### src/rtl/clear_banner_ctrl.sv
`default_nettype none
// ============================================================================
//  Module   : clear_banner_ctrl
//  Brief    : Stage-clear banner sequencer. It addresses the banner image ROM
//             for pixels inside the banner window and keys out transparent
//             pixels. Visibility follows a frame-counted show-then-blink run.
//  Revision : 1.0 - initial release
// ============================================================================
module clear_banner_ctrl #(
  parameter int          DATA_WIDTH   = 12,
  parameter int          ADDR_WIDTH   = 18,
  parameter int          IMG_W        = 320,
  parameter int          IMG_H        = 204,
  parameter int          X0           = 160,
  parameter int          Y0           = 138,
  parameter int          SHOW_FRAMES  = 120,
  parameter int          BLINK_FRAMES = 60,
  parameter int          BLINK_PERIOD = 8,
  parameter logic [11:0] TRANSPARENT  = 12'h0F0
) (
  input  logic                  clk_i,
  input  logic                  reset_i,
  input  logic                  trigger_i,
  input  logic                  abort_i,
  input  logic                  frame_tick_i,
  input  logic [9:0]            pixel_x_i,
  input  logic [9:0]            pixel_y_i,
  output logic [ADDR_WIDTH-1:0] rom_addr_o,
  input  logic [DATA_WIDTH-1:0] rom_data_i,
  output logic [DATA_WIDTH-1:0] overlay_rgb_o,
  output logic                  overlay_en_o,
  output logic                  busy_o,
  output logic                  done_o
);

  localparam int CNT_W = 16;

  // Window bounds widened by one bit so X0+IMG_W / Y0+IMG_H cannot overflow.
  localparam logic [10:0]           c_x_lo  = 11'(X0);
  localparam logic [10:0]           c_x_hi  = 11'(X0 + IMG_W);
  localparam logic [10:0]           c_y_lo  = 11'(Y0);
  localparam logic [10:0]           c_y_hi  = 11'(Y0 + IMG_H);
  localparam logic [ADDR_WIDTH-1:0] c_x0    = ADDR_WIDTH'(X0);
  localparam logic [ADDR_WIDTH-1:0] c_y0    = ADDR_WIDTH'(Y0);
  localparam logic [ADDR_WIDTH-1:0] c_img_w = ADDR_WIDTH'(IMG_W);
  localparam logic [CNT_W-1:0] c_show_last  = CNT_W'(SHOW_FRAMES - 1);
  localparam logic [CNT_W-1:0] c_blink_last = CNT_W'(BLINK_FRAMES - 1);
  localparam logic [CNT_W-1:0] c_per_last   = CNT_W'(BLINK_PERIOD - 1);
  localparam logic [DATA_WIDTH-1:0] c_transp = DATA_WIDTH'(TRANSPARENT);

  typedef enum logic [1:0] {
    S_IDLE  = 2'd0,
    S_SHOW  = 2'd1,
    S_BLINK = 2'd2,
    S_DONE  = 2'd3
  } state_t;

  state_t           state_q, state_d;
  logic [CNT_W-1:0] fcnt_q, fcnt_d;
  logic [CNT_W-1:0] bcnt_q, bcnt_d;
  logic             phase_q, phase_d;

  logic                  win_d1_q, win_d2_q;
  logic [ADDR_WIDTH-1:0] rom_addr_q;
  logic [DATA_WIDTH-1:0] overlay_rgb_q;
  logic                  overlay_en_q;

  logic                  w_in_win;
  logic [ADDR_WIDTH-1:0] w_dx, w_dy, w_addr;
  logic                  w_visible;
  logic                  w_en_next;

  assign w_in_win = ({1'b0, pixel_x_i} >= c_x_lo) && ({1'b0, pixel_x_i} < c_x_hi) &&
                    ({1'b0, pixel_y_i} >= c_y_lo) && ({1'b0, pixel_y_i} < c_y_hi);
  assign w_dx     = ADDR_WIDTH'(pixel_x_i) - c_x0;
  assign w_dy     = ADDR_WIDTH'(pixel_y_i) - c_y0;
  assign w_addr   = (w_dy * c_img_w) + w_dx;

  // Blink phase only gates the image while blinking; phase 0 means hidden.
  assign w_visible = (state_q == S_SHOW) || ((state_q == S_BLINK) && phase_q);
  assign w_en_next = w_visible && win_d2_q && (rom_data_i != c_transp);

  // Address stage plus window-flag delay line matching the ROM read latency.
  always_ff @(posedge clk_i or posedge reset_i) begin
    if (reset_i) begin
      rom_addr_q <= '0;
      win_d1_q   <= 1'b0;
      win_d2_q   <= 1'b0;
    end else begin
      rom_addr_q <= w_in_win ? w_addr : '0;
      win_d1_q   <= w_in_win;
      win_d2_q   <= win_d1_q;
    end
  end

  // Output stage: keyed overlay colour and enable, aligned with rom_data.
  always_ff @(posedge clk_i or posedge reset_i) begin
    if (reset_i) begin
      overlay_en_q  <= 1'b0;
      overlay_rgb_q <= '0;
    end else begin
      overlay_en_q  <= w_en_next;
      overlay_rgb_q <= w_en_next ? rom_data_i : '0;
    end
  end

  // Sequencer state, frame counter, blink counter and blink phase registers.
  always_ff @(posedge clk_i or posedge reset_i) begin
    if (reset_i) begin
      state_q <= S_IDLE;
      fcnt_q  <= '0;
      bcnt_q  <= '0;
      phase_q <= 1'b0;
    end else begin
      state_q <= state_d;
      fcnt_q  <= fcnt_d;
      bcnt_q  <= bcnt_d;
      phase_q <= phase_d;
    end
  end

  // Next-state logic; abort has priority over every other event.
  always_comb begin
    state_d = state_q;
    fcnt_d  = fcnt_q;
    bcnt_d  = bcnt_q;
    phase_d = phase_q;
    case (state_q)
      S_IDLE: begin
        if (trigger_i && !abort_i) begin
          state_d = S_SHOW;
          fcnt_d  = '0;
          bcnt_d  = '0;
          phase_d = 1'b0;
        end
      end
      S_SHOW: begin
        if (abort_i) begin
          state_d = S_IDLE;
          fcnt_d  = '0;
          bcnt_d  = '0;
          phase_d = 1'b0;
        end else if (frame_tick_i) begin
          if (fcnt_q == c_show_last) begin
            state_d = S_BLINK;
            fcnt_d  = '0;
            bcnt_d  = '0;
            phase_d = 1'b0;
          end else begin
            fcnt_d = fcnt_q + 1'b1;
          end
        end
      end
      S_BLINK: begin
        if (abort_i) begin
          state_d = S_IDLE;
          fcnt_d  = '0;
          bcnt_d  = '0;
          phase_d = 1'b0;
        end else if (frame_tick_i) begin
          if (fcnt_q == c_blink_last) begin
            state_d = S_DONE;
            fcnt_d  = '0;
            bcnt_d  = '0;
            phase_d = 1'b0;
          end else begin
            fcnt_d = fcnt_q + 1'b1;
            if (bcnt_q == c_per_last) begin
              bcnt_d  = '0;
              phase_d = ~phase_q;
            end else begin
              bcnt_d = bcnt_q + 1'b1;
            end
          end
        end
      end
      default: begin
        state_d = S_IDLE;
        fcnt_d  = '0;
        bcnt_d  = '0;
        phase_d = 1'b0;
      end
    endcase
  end

  assign rom_addr_o    = rom_addr_q;
  assign overlay_en_o  = overlay_en_q;
  assign overlay_rgb_o = overlay_rgb_q;
  assign busy_o        = (state_q == S_SHOW) || (state_q == S_BLINK);
  assign done_o        = (state_q == S_DONE);

endmodule
`default_nettype wire

### config.mk
export PLATFORM = ihp-sg13g2
export DESIGN_NAME = clear_banner_ctrl
export DESIGN_NICKNAME = d
export VERILOG_FILES = /design/src/rtl/clear_banner_ctrl.sv
export SDC_FILE = /design/constraint.sdc
export NUM_CORES = 1
export LEC_CHECK = 0
export ABC_AREA = 1
export BUFFER_PORTS_ARGS = -buffer_cell sg13g2_buf_2
export CORE_MARGIN = 18
export CORE_UTILIZATION = 25
export CTS_CLUSTER_SIZE = 6
export DETAILED_ROUTE_END_ITERATION = 8
export HOLD_SLACK_MARGIN = 0.06
export PLACE_DENSITY = 0.4
export SYNTH_ARGS = -nofsm -noshare
export SYNTH_HDL_FRONTEND = slang
export SYNTH_SLANG_ARGS = --single-unit
### constraint.sdc
create_clock -name clk_i -period 2 [get_ports clk_i]
set_input_delay 0.4 -clock clk_i [delete_from_list [all_inputs] [get_ports clk_i]]
set_output_delay 0.4 -clock clk_i [all_outputs]
set_load 0.1 [all_outputs]
==> results.py, run 1 <==
metrics = {
    "sta": {
        "grt_setup_unrepaired": "false",
        "min_period_over_period_pct": 87.6,
        "relSlewSlack_pct": 89.1,
        "finalSetupTns_ns": 0,
        "fanout_violations": 1,
        "hold_viol": 0,
        "finalWorstPathRequiredPeriod_ns": 1.75,
        "skew_ns": 0.00882,
        "worst_pin_slew_ns": 0.273,
        "finalSetupViolCount": 0,
        "fmax_mhz": 571,
        "slew_viol_final": 0,
    },
    "clock_network": {
        "postCtsSetupRepairBufs": 0,
        "postCtsResizedCells": 0,
        "cts-buffers-inserted": 17,
        "clk_latency_ns": 0.29,
        "htree_levels": 4,
        "path_clk_slew_ns": 0.03,
        "hold_buffers": 0,
        "cts_tree": "done",
        "numClockSinks": 66,
        "clockBufferDepth": 2,
        "cts_root_buffer": "buf_8",
    },
    "hold_path": {
        "hold_depth": 0,
        "hp-start": "win_d1_q",
        "worstHoldEndpoint": "win_d2_q",
        "min_path_type": "reg2reg",
    },
    "synth": {
        "synth_warnings": 1,
        "synth_flop_cell": "dfrbpq_1",
        "synth_cell_type_count": 33,
        "syn_area_per_cell_sq_um": 14.1,
        "synth_seq_cells": 66,
        "syn-cell-area_sq_um": 6860,
        "synth-seq-area-share_pct": 47.2,
        "syn_inst": 487,
    },
    "pwr": {
        "p_per_area_nw_per_um2": 542,
        "peakVddDrop_mv": 8.95,
        "seq_power_share_pct": 43.1,
        "swShare_pct": 25.5,
        "combPwrFrac_pct": 19.7,
        "p_leak_uw": 1.19,
        "p_sw_uw": 1170,
        "p_int_uw": 3400,
        "power.total_uw": 4570,
        "clkPwrFrac_pct": 37.2,
    },
    "worst_setup_path": {
        "crit_fanout": 5,
        "critPathKind": "reg2reg",
        "r2r_slack_ns": 0.25,
        "r2r-end": "fcnt_q[15]",
        "r2r_start": "state_q[1]",
        "startpoint_type": "register",
        "worst_r2r_path_depth": 22,
        "critical_path.startpoint": "state_q[1]",
        "cp-end-kind": "register",
        "worstPathRequired_ns": 2.17,
        "critPathArrivalTime_ns": 1.92,
    },
    "die": {
        "die_w_microns": 202,
        "io-pin-count": 70,
        "die_height_microns": 202,
        "coreArea_sq_um": 26800,
        "initial_core_util_pct": 25.5,
        "taps": 0,
        "die_area_sq_um": 40600,
        "rows": 43,
    },
    "final_layout": {
        "nNetsFinal": 631,
        "final_common_cell": "inv_1",
        "area_growth_pct": 23.1,
        "utilization_pct": 31.4,
        "antenna_cells": 0,
        "nFillCells": 1827,
        "final_cell_mix": "inv_1 (82), buf_2 (67), dfrbpq_1 (66)",
        "post_route_cells_drive_above_1_share_pct": 23.8,
    },
    "global_route": {
        "grt_pass1_vias": 3544,
        "antenna_found_initial": 0,
        "grt_max_degree": 17,
        "overflow": 0,
        "grt_usage_pct": 4.56,
        "grt_pass1_wl_microns": 21400,
    },
    "flow_run": {
        "cap_violations": 0,
    },
    "detailed_routing": {
        "drc": 0,
        "drt_wl_total_microns": 13000,
        "ant_nets": 0,
        "drt_iter0_drc": 131,
        "post_drt_via_cell_ratio": 5.35,
        "vias": 3245,
        "wl_per_cell_microns": 21.4,
        "dr.pass1.iters": 4,
    },
    "outcome": {
        "status": "finished with violations",
        "violations": "max-fanout violations",
    },
    "placed_design": {
        "dpl.hpwl_microns": 10700,
        "place.gp.congestion": 0.491,
        "port_buffers": 67,
    },
}
-- per-stage QoR --
step	instances	hold slack, ns	cell area [sq um]	setup slack, ns
2_1_floorplan	488	0.184	6860	0.204
3_3_place_gp	575	0.187	7620	0.0527
3_5_place_dp	575	0.184	7620	0.0268
4_1_cts	606	0.192	8440	0.202
5_1_grt	606	0.203	8440	0.00148
6_report	606	0.192	8440	0.248
-- registers in the layout (all words and copies together), names as in the netlist --
signal and cells:
win_d1_q 1, overlay_en_o 1, bcnt_q 16, win_d2_q 1, fcnt_q 16, state_q 2
overlay_rgb_o 12, phase_q 1, rom_addr_o 16
-- worst max path at each step --
stage / cells after the start / slack, ns / end
CTS: 22 / 0.20 / fcnt_q[15]
finish: 22 / 0.25 / fcnt_q[15]
global route: 22 / 0.001 / fcnt_q[15]
detailed placement: 16 / 0.03 / rom_addr_o[14]
global placement: 19 / 0.05 / rom_addr_o[14]
floorplan: 22 / 0.20 / fcnt_q[15]
-- Yosys cell counts, types with 2 or more instances --
master	n	area [sq um]
a221oi_1	2	29.0
and2_1	6	54.4
and3_1	2	25.4
nand2_2	36	392
nor2_2	5	54.4
a21oi_1	16	145
nor3_2	2	32.7
nor4_1	5	54.4
nand3_1	31	281
o21ai_1	13	118
buf_1	7	50.8
a21oi_2	4	58.1
nor2_1	63	457
a21o_1	2	25.4
nand4_1	5	54.4
nand2_1	60	435
inv_2	6	43.5
nor3_1	33	299
nand2b_1	5	45.4
nor2b_1	16	145
inv_1	68	370
dfrbpq_1	66	3230
or2_1	2	18.1
or4_1	2	29.0
nor2b_2	5	63.5
xnor2_1	18	261
-- per-layer routing --
metal	part of all wire, %	global-route usage (%)	vias up	routed length, microns
Metal4	1.1	0	0	149
Metal3	41	7.07	10	5300
Metal2	58	11.7	1408	7550
Metal1	-	-	1827	-
Metal5	0	0	-	0
-- area by class of cell --
| class | count | area [sq um] | share of cell area (%) |
|---|---|---|---|
| Inverter | 75 | 425 | 5.03 |
| Timing Repair Buffer | 95 | 811 | 9.61 |
| Sequential cell | 66 | 3230 | 38.3 |
| Clock inverter | 14 | 76.2 | 0.903 |
| Tie cell | 2 | 14.5 | 0.172 |
| Clock buffer | 17 | 749 | 8.88 |
| Multi-Input combinational cell | 337 | 3130 | 37.1 |
-- worst max-delay path, stage by stage, from the launching register on --
cell and delay, ns:
dfrbpq_1 0.22, inv_1 0.06, nand2_1 0.06, nand2_2 0.09, nand2_2 0.04, inv_2 0.04, nand2b_2 0.03, nand2_2 0.08
nor2_2 0.09, nand2_2 0.06, inv_2 0.05, nand2_2 0.05, nor2b_2 0.08, nand2_2 0.07, nor2b_2 0.08, nand2_2 0.07
nor2b_2 0.08, nand2_2 0.07, nor2b_2 0.08, nand2_2 0.06, inv_2 0.05, o21ai_1 0.07, a21oi_2 0.06
-- cells by family (layout without fill, tap and decap cells) --
| logic type | Yosys count | after routing | synth area share (%) |
|---|---|---|---|
| AND/OR/NAND/NOR | 280 | 280 | 36.0 |
| AO/OA/AOI/OAI | 38 | 38 | 5.64 |
| buffers and inverters | 83 | 201 | 7.07 |
| flip-flops | 66 | 66 | 47.2 |
| other | 1 | 2 | 0.106 |
| XOR/XNOR | 19 | 19 | 4.02 |
-- power by group through the flow --
| stage | logic (uW) | clock network, uW | registers, uW |
|---|---|---|---|
| final | 899 | 1700 | 1970 |
| after global placement | 911 | 0 | 1990 |
| after floorplan | 588 | 0 | 2070 |
| after global routing | 1010 | 1810 | 1980 |
| after CTS | 916 | 1740 | 1970 |
| after detailed placement | 913 | 0 | 1990 |
Note: power is estimated with default switching activity, not from simulation.
==> inputs of run 2 (changes only) <==
--- a/config.mk
+++ b/config.mk
@@ -13,6 +13,7 @@
 export DETAILED_ROUTE_END_ITERATION = 8
 export HOLD_SLACK_MARGIN = 0.06
 export PLACE_DENSITY = 0.4
+export RECOVER_POWER = 50
 export SYNTH_ARGS = -nofsm -noshare
 export SYNTH_HDL_FRONTEND = slang
 export SYNTH_SLANG_ARGS = --single-unit
==> results.py, run 2 (synthesis gave the netlist of run 1 again) <==
metrics = {
    "outcome": {
        "status": "finished with violations",
        "violations": "max-fanout violations",
    },
    "clock_network": {
        "htree_levels": 4,
        "cts_tree": "done",
        "cts_root_buffer": "buf_8",
        "postCtsSetupRepairBufs": 0,
        "clk_latency_ns": 0.29,
        "numClockSinks": 66,
        "cts-buffers-inserted": 17,
        "clockBufferDepth": 2,
        "postCtsResizedCells": 0,
        "path_clk_slew_ns": 0.03,
        "hold_buffers": 0,
    },
    "sta": {
        "worst_pin_slew_ns": 0.431,
        "fanout_violations": 1,
        "finalSetupTns_ns": 0,
        "hold_viol": 0,
        "skew_ns": 0.00882,
        "slew_viol_final": 0,
        "finalWorstPathRequiredPeriod_ns": 1.74,
        "grt_setup_unrepaired": "false",
        "relSlewSlack_pct": 82.8,
        "finalSetupViolCount": 0,
        "fmax_mhz": 574,
        "whs_ns": 0.192,
        "min_period_over_period_pct": 87.1,
    },
    "worst_setup_path": {
        "startpoint_type": "register",
        "critPathBufInv": 4,
        "crit_slowest_cell": "dfrbpq_1",
        "critPathArrivalTime_ns": 1.91,
        "path_cells": "inv_1 -> nand2_1 -> nand2_2 -> nand2_2 -> inv_2 -> nand2b_2 -> nand2_2 -> nor2_2 -> nand2_2 -> inv_2 -> nand2_2 -> nor2b_2 -> nand2_2 -> nor2b_2 -> nand2_2 -> nor2b_2 -> nand2_2 -> nor2b_2 -> nand2_2 -> inv_2 -> o21ai_1 -> a21oi_2",
        "crit_top_cell": "nand2_2",
        "critPathMaxStageDelay_ns": 0.22,
        "worstPathRequired_ns": 2.17,
        "cpLargestDelayFamily": "simple AND/OR/NAND/NOR gates",
        "cp-end-kind": "register",
        "crit_fanout": 5,
        "critPathKind": "reg2reg",
    },
    "die": {
        "coreArea_sq_um": 26800,
        "taps": 0,
        "rows": 43,
        "io-pin-count": 70,
        "die_area_sq_um": 40600,
        "die_height_microns": 202,
        "initial_core_util_pct": 25.5,
        "die_w_microns": 202,
    },
    "placed_design": {
        "dpl.hpwl_microns": 10700,
        "port_buffers": 67,
        "dp.cells": 575,
        "place.gp.congestion": 0.491,
    },
    "detailed_routing": {
        "dr.pass1.iters": 4,
        "drc": 0,
        "drt_wl_total_microns": 13000,
        "post_drt_via_cell_ratio": 5.35,
        "drt_iter0_drc": 120,
        "ant_nets": 0,
        "wl_per_cell_microns": 21.4,
        "vias": 3244,
    },
    "global_route": {
        "grt_max_degree": 17,
        "grt_pass1_vias": 3544,
        "grt_usage_pct": 4.56,
        "antenna_found_initial": 0,
        "overflow": 0,
        "grt_pass1_wl_microns": 21400,
    },
    "final_layout": {
        "nNetsFinal": 631,
        "final_common_cell": "inv_1",
        "final_cell_mix": "inv_1 (83), dfrbpq_1 (66), nor2_1 (63)",
        "antenna_cells": 0,
        "fin_cells": 606,
        "area_growth_pct": 22.9,
        "post_route_cells_drive_above_1_share_pct": 22.3,
    },
    "flow_run": {
        "cap_violations": 0,
    },
    "pwr": {
        "peakVddDrop_mv": 8.95,
        "p_per_area_nw_per_um2": 542,
        "p_leak_uw": 1.19,
    },
    "hold_path": {
        "min_path_type": "reg2reg",
    },
}
[run 2: report_power, final]
part	switching (uW)	internal, uW	total, uW
sequential	40.5	1930	1970
combinational	639	256	896
clock	485	1220	1700
[run 2: worst reg2reg max path, stage by stage, from the launching register on]
cell and delay, ns:
dfrbpq_1 0.22, inv_1 0.06, nand2_1 0.06, nand2_2 0.09, nand2_2 0.04, inv_2 0.04, nand2b_2 0.03, nand2_2 0.07
nor2_2 0.09, nand2_2 0.06, inv_2 0.05, nand2_2 0.05, nor2b_2 0.08, nand2_2 0.07, nor2b_2 0.08, nand2_2 0.07
nor2b_2 0.08, nand2_2 0.07, nor2b_2 0.08, nand2_2 0.06, inv_2 0.05, o21ai_1 0.07, a21oi_2 0.06
[run 2: metal layers]
metal	vias up	wire length (microns)	share of wire [%]	GRT usage [%]
Metal5	-	0	0	0
Metal3	4	5290	41	7.07
Metal2	1413	7650	59	11.7
Metal4	0	32	0.25	0
Metal1	1827	-	-	-
[run 2: cell type report]
type | instances | area, sq um
clock inverter | 14 | 76.2
timing repair buffer | 95 | 797
clock buffer | 17 | 749
multi-input combinational | 337 | 3130
sequential | 66 | 3230
tie | 2 | 14.5
fill | 1832 | 18400
inverter | 75 | 423
[run 2: worst paths after layout]
path	cells past startpoint	start	end	slack (ns)
worst max-delay path	22	state_q[1]	fcnt_q[15]	0.26
worst min-delay path	0	win_d1_q	win_d2_q	0.19
worst max register to register	22	state_q[1]	fcnt_q[15]	0.26
worst min register to register	0	win_d1_q	win_d2_q	0.19
max in group asynchronous	4	reset_i	fcnt_q[8]	1.11
min in group asynchronous	3	reset_i	rom_addr_o[0]	0.54
[run 2: metrics by stage]
step	utilization (%)	total power, uW	worst slack, ns	area [sq um]
4_1_cts	31.4	4630	0.202	8440
3_3_place_gp	28.4	2900	0.0527	7620
6_report	31.4	4570	0.258	8420
2_1_floorplan	-	2660	0.204	6860
5_1_grt	31.4	4790	0.0113	8420
3_5_place_dp	28.4	2900	0.0268	7620
==> inputs of run 3 (changes only) <==
--- a/config.mk
+++ b/config.mk
@@ -11,7 +11,8 @@
 export CORE_UTILIZATION = 25
 export CTS_CLUSTER_SIZE = 6
 export DETAILED_ROUTE_END_ITERATION = 8
-export HOLD_SLACK_MARGIN = 0.06
+export HOLD_SLACK_MARGIN = 0.1
+export MAX_ROUTING_LAYER = Metal4
 export PLACE_DENSITY = 0.4
 export RECOVER_POWER = 50
 export SYNTH_ARGS = -nofsm -noshare
==> results.py, run 3 (synthesis gave the netlist of run 1 again) <==
metrics = {
    "worst_setup_path": {
        "worstPathRequired_ns": 2.17,
        "cpLargestDelayFamily": "simple AND/OR/NAND/NOR gates",
        "critPathArrivalTime_ns": 1.90,
        "cp-end-kind": "register",
        "path_cells": "or4_1 -> nor3_1 -> and2_1 -> inv_1 -> o21ai_1 -> nand2_2 -> nor2_1 -> inv_1 -> nor2_1 -> buf_1 -> buf_1 -> nor3_1",
        "crit_slowest_cell": "or4_1",
        "r2r_start": "fcnt_q[12]",
        "crit_fanout": 8,
        "worst_r2r_path_depth": 12,
        "critPathBufInv": 4,
        "r2r_slack_ns": 0.27,
        "critPathKind": "reg2reg",
        "startpoint_type": "register",
        "critPathMaxStageDelay_ns": 0.20,
        "r2r-end": "fcnt_q[7]",
    },
    "global_route": {
        "antenna_found_initial": 0,
        "grt_max_degree": 17,
        "grt_usage_pct": 6.34,
        "use_metal4_pct": 0,
        "grtUsagemetal3_pct": 7.07,
        "grt_pass1_wl_microns": 21500,
        "grt_util_metal2_pct": 11.7,
        "overflow": 0,
        "top_usage_layer": "Metal2",
        "grt_pass1_vias": 3561,
    },
    "clock_network": {
        "hold_buffers": 0,
        "cts_root_buffer": "buf_8",
        "path_clk_slew_ns": 0.03,
        "numClockSinks": 66,
        "clockBufferDepth": 2,
        "htree_levels": 4,
        "cts_tree": "done",
        "cts-buffers-inserted": 17,
        "clk_latency_ns": 0.30,
    },
    "sta": {
        "grt_setup_unrepaired": "false",
        "hold_viol": 0,
        "finalWorstPathRequiredPeriod_ns": 1.73,
        "fmax_mhz": 577,
        "fanout_violations": 1,
        "slew_viol_final": 0,
        "worst_pin_slew_ns": 0.431,
        "finalSetupViolCount": 0,
        "skew_ns": 0.0113,
        "whs_ns": 0.192,
        "relSlewSlack_pct": 82.8,
        "finalSetupTns_ns": 0,
        "min_period_over_period_pct": 86.6,
    },
    "final_layout": {
        "fin_cells": 606,
        "antenna_cells": 0,
        "nNetsFinal": 631,
        "final_area_sq_um": 8430,
        "area_growth_pct": 22.9,
        "utilization_pct": 31.4,
        "final_common_cell": "inv_1",
        "post_route_cells_drive_above_1_share_pct": 22.4,
        "final_cell_mix": "inv_1 (83), dfrbpq_1 (65), nor2_1 (63)",
        "nFillCells": 1832,
    },
    "die": {
        "die_area_sq_um": 40600,
        "die_w_microns": 202,
        "initial_core_util_pct": 25.5,
        "taps": 0,
        "coreArea_sq_um": 26800,
        "rows": 43,
        "io-pin-count": 70,
        "die_height_microns": 202,
    },
    "hold_path": {
        "min_path_type": "reg2reg",
        "worstHoldEndpoint": "win_d2_q",
        "hold_depth": 0,
        "hp-start": "win_d1_q",
    },
    "detailed_routing": {
        "drc": 0,
        "wl_per_cell_microns": 21.4,
        "dr.pass1.iters": 4,
        "post_drt_via_cell_ratio": 5.39,
        "drt_wl_total_microns": 12900,
        "vias": 3266,
        "ant_nets": 0,
        "drt_iter0_drc": 116,
    },
    "pwr": {
        "p_leak_uw": 1.19,
        "p_per_area_nw_per_um2": 542,
        "peakVddDrop_mv": 8.93,
    },
    "placed_design": {
        "dpl.hpwl_microns": 10700,
        "place.gp.congestion": 0.607,
        "dp.cells": 575,
        "place_area_sq_um": 7620,
        "port_buffers": 67,
    },
    "outcome": {
        "status": "finished with violations",
        "violations": "max-fanout violations",
    },
    "flow_run": {
        "cap_violations": 0,
    },
}
## run 3: repair_timing
| action | 4_1_cts | 5_1_grt |
|---|---|---|
| setup buffers | 0 | 0 |
| endpoints found under the setup margin | 0 | 1 |
| resized for setup | 0 | 1 |
## run 3: area by class of cell
class	instances	area [sq um]	area share [%]
inverters	75	423	5.02
repair buffers	95	797	9.45
clock buffers	17	749	8.89
flip-flops and latches	66	3240	38.4
clock inverters	14	76.2	0.904
multi-input cells	337	3130	37.2
tie cells	2	14.5	0.172
## run 3: routing by layer
metal   vias to the layer above  wire length, microns
Metal2                     1420                  7590
Metal4                        0                    98
Metal1                     1830                     -
Metal5                        -                     0
Metal3                       16                  5250
## run 3: worst max path at each step
| stage | start | endpoint | slack [ns] | depth (start not counted) |
|---|---|---|---|---|
| finish | fcnt_q[12] | fcnt_q[7] | 0.27 | 12 |
| global route | state_q[0] | fcnt_q[15] | 0.02 | 22 |
| CTS | state_q[1] | fcnt_q[15] | 0.20 | 22 |
| detailed placement | pixel_y_i[1] | rom_addr_o[14] | 0.03 | 16 |
| global placement | pixel_y_i[1] | rom_addr_o[14] | 0.05 | 19 |
| floorplan | state_q[1] | fcnt_q[15] | 0.20 | 22 |
## run 3: worst reg2reg max path, stage by stage (launching register included)
cell and delay [ns]:
dfrbpq_1 0.19, or4_1 0.20, nor3_1 0.11, and2_1 0.14
inv_1 0.04, o21ai_1 0.11, nand2_2 0.12, nor2_1 0.09
inv_1 0.11, nor2_1 0.11, buf_1 0.20, buf_1 0.15
nor3_1 0.05
## run 3: power breakdown
part,internal [uW],switching (uW),total (uW)
registers,1930,41.4,1970
logic,256,637,894
clock network,1220,482,1700
total,3400,1160,4570
## run 3: through the flow
stage	setup WS [ns]	power, uW
final	0.268	4570
after global routing	0.0174	4800
after CTS	0.202	4630
after detailed placement	0.0268	2900
after global placement	0.0527	2900
after floorplan	0.204	2660
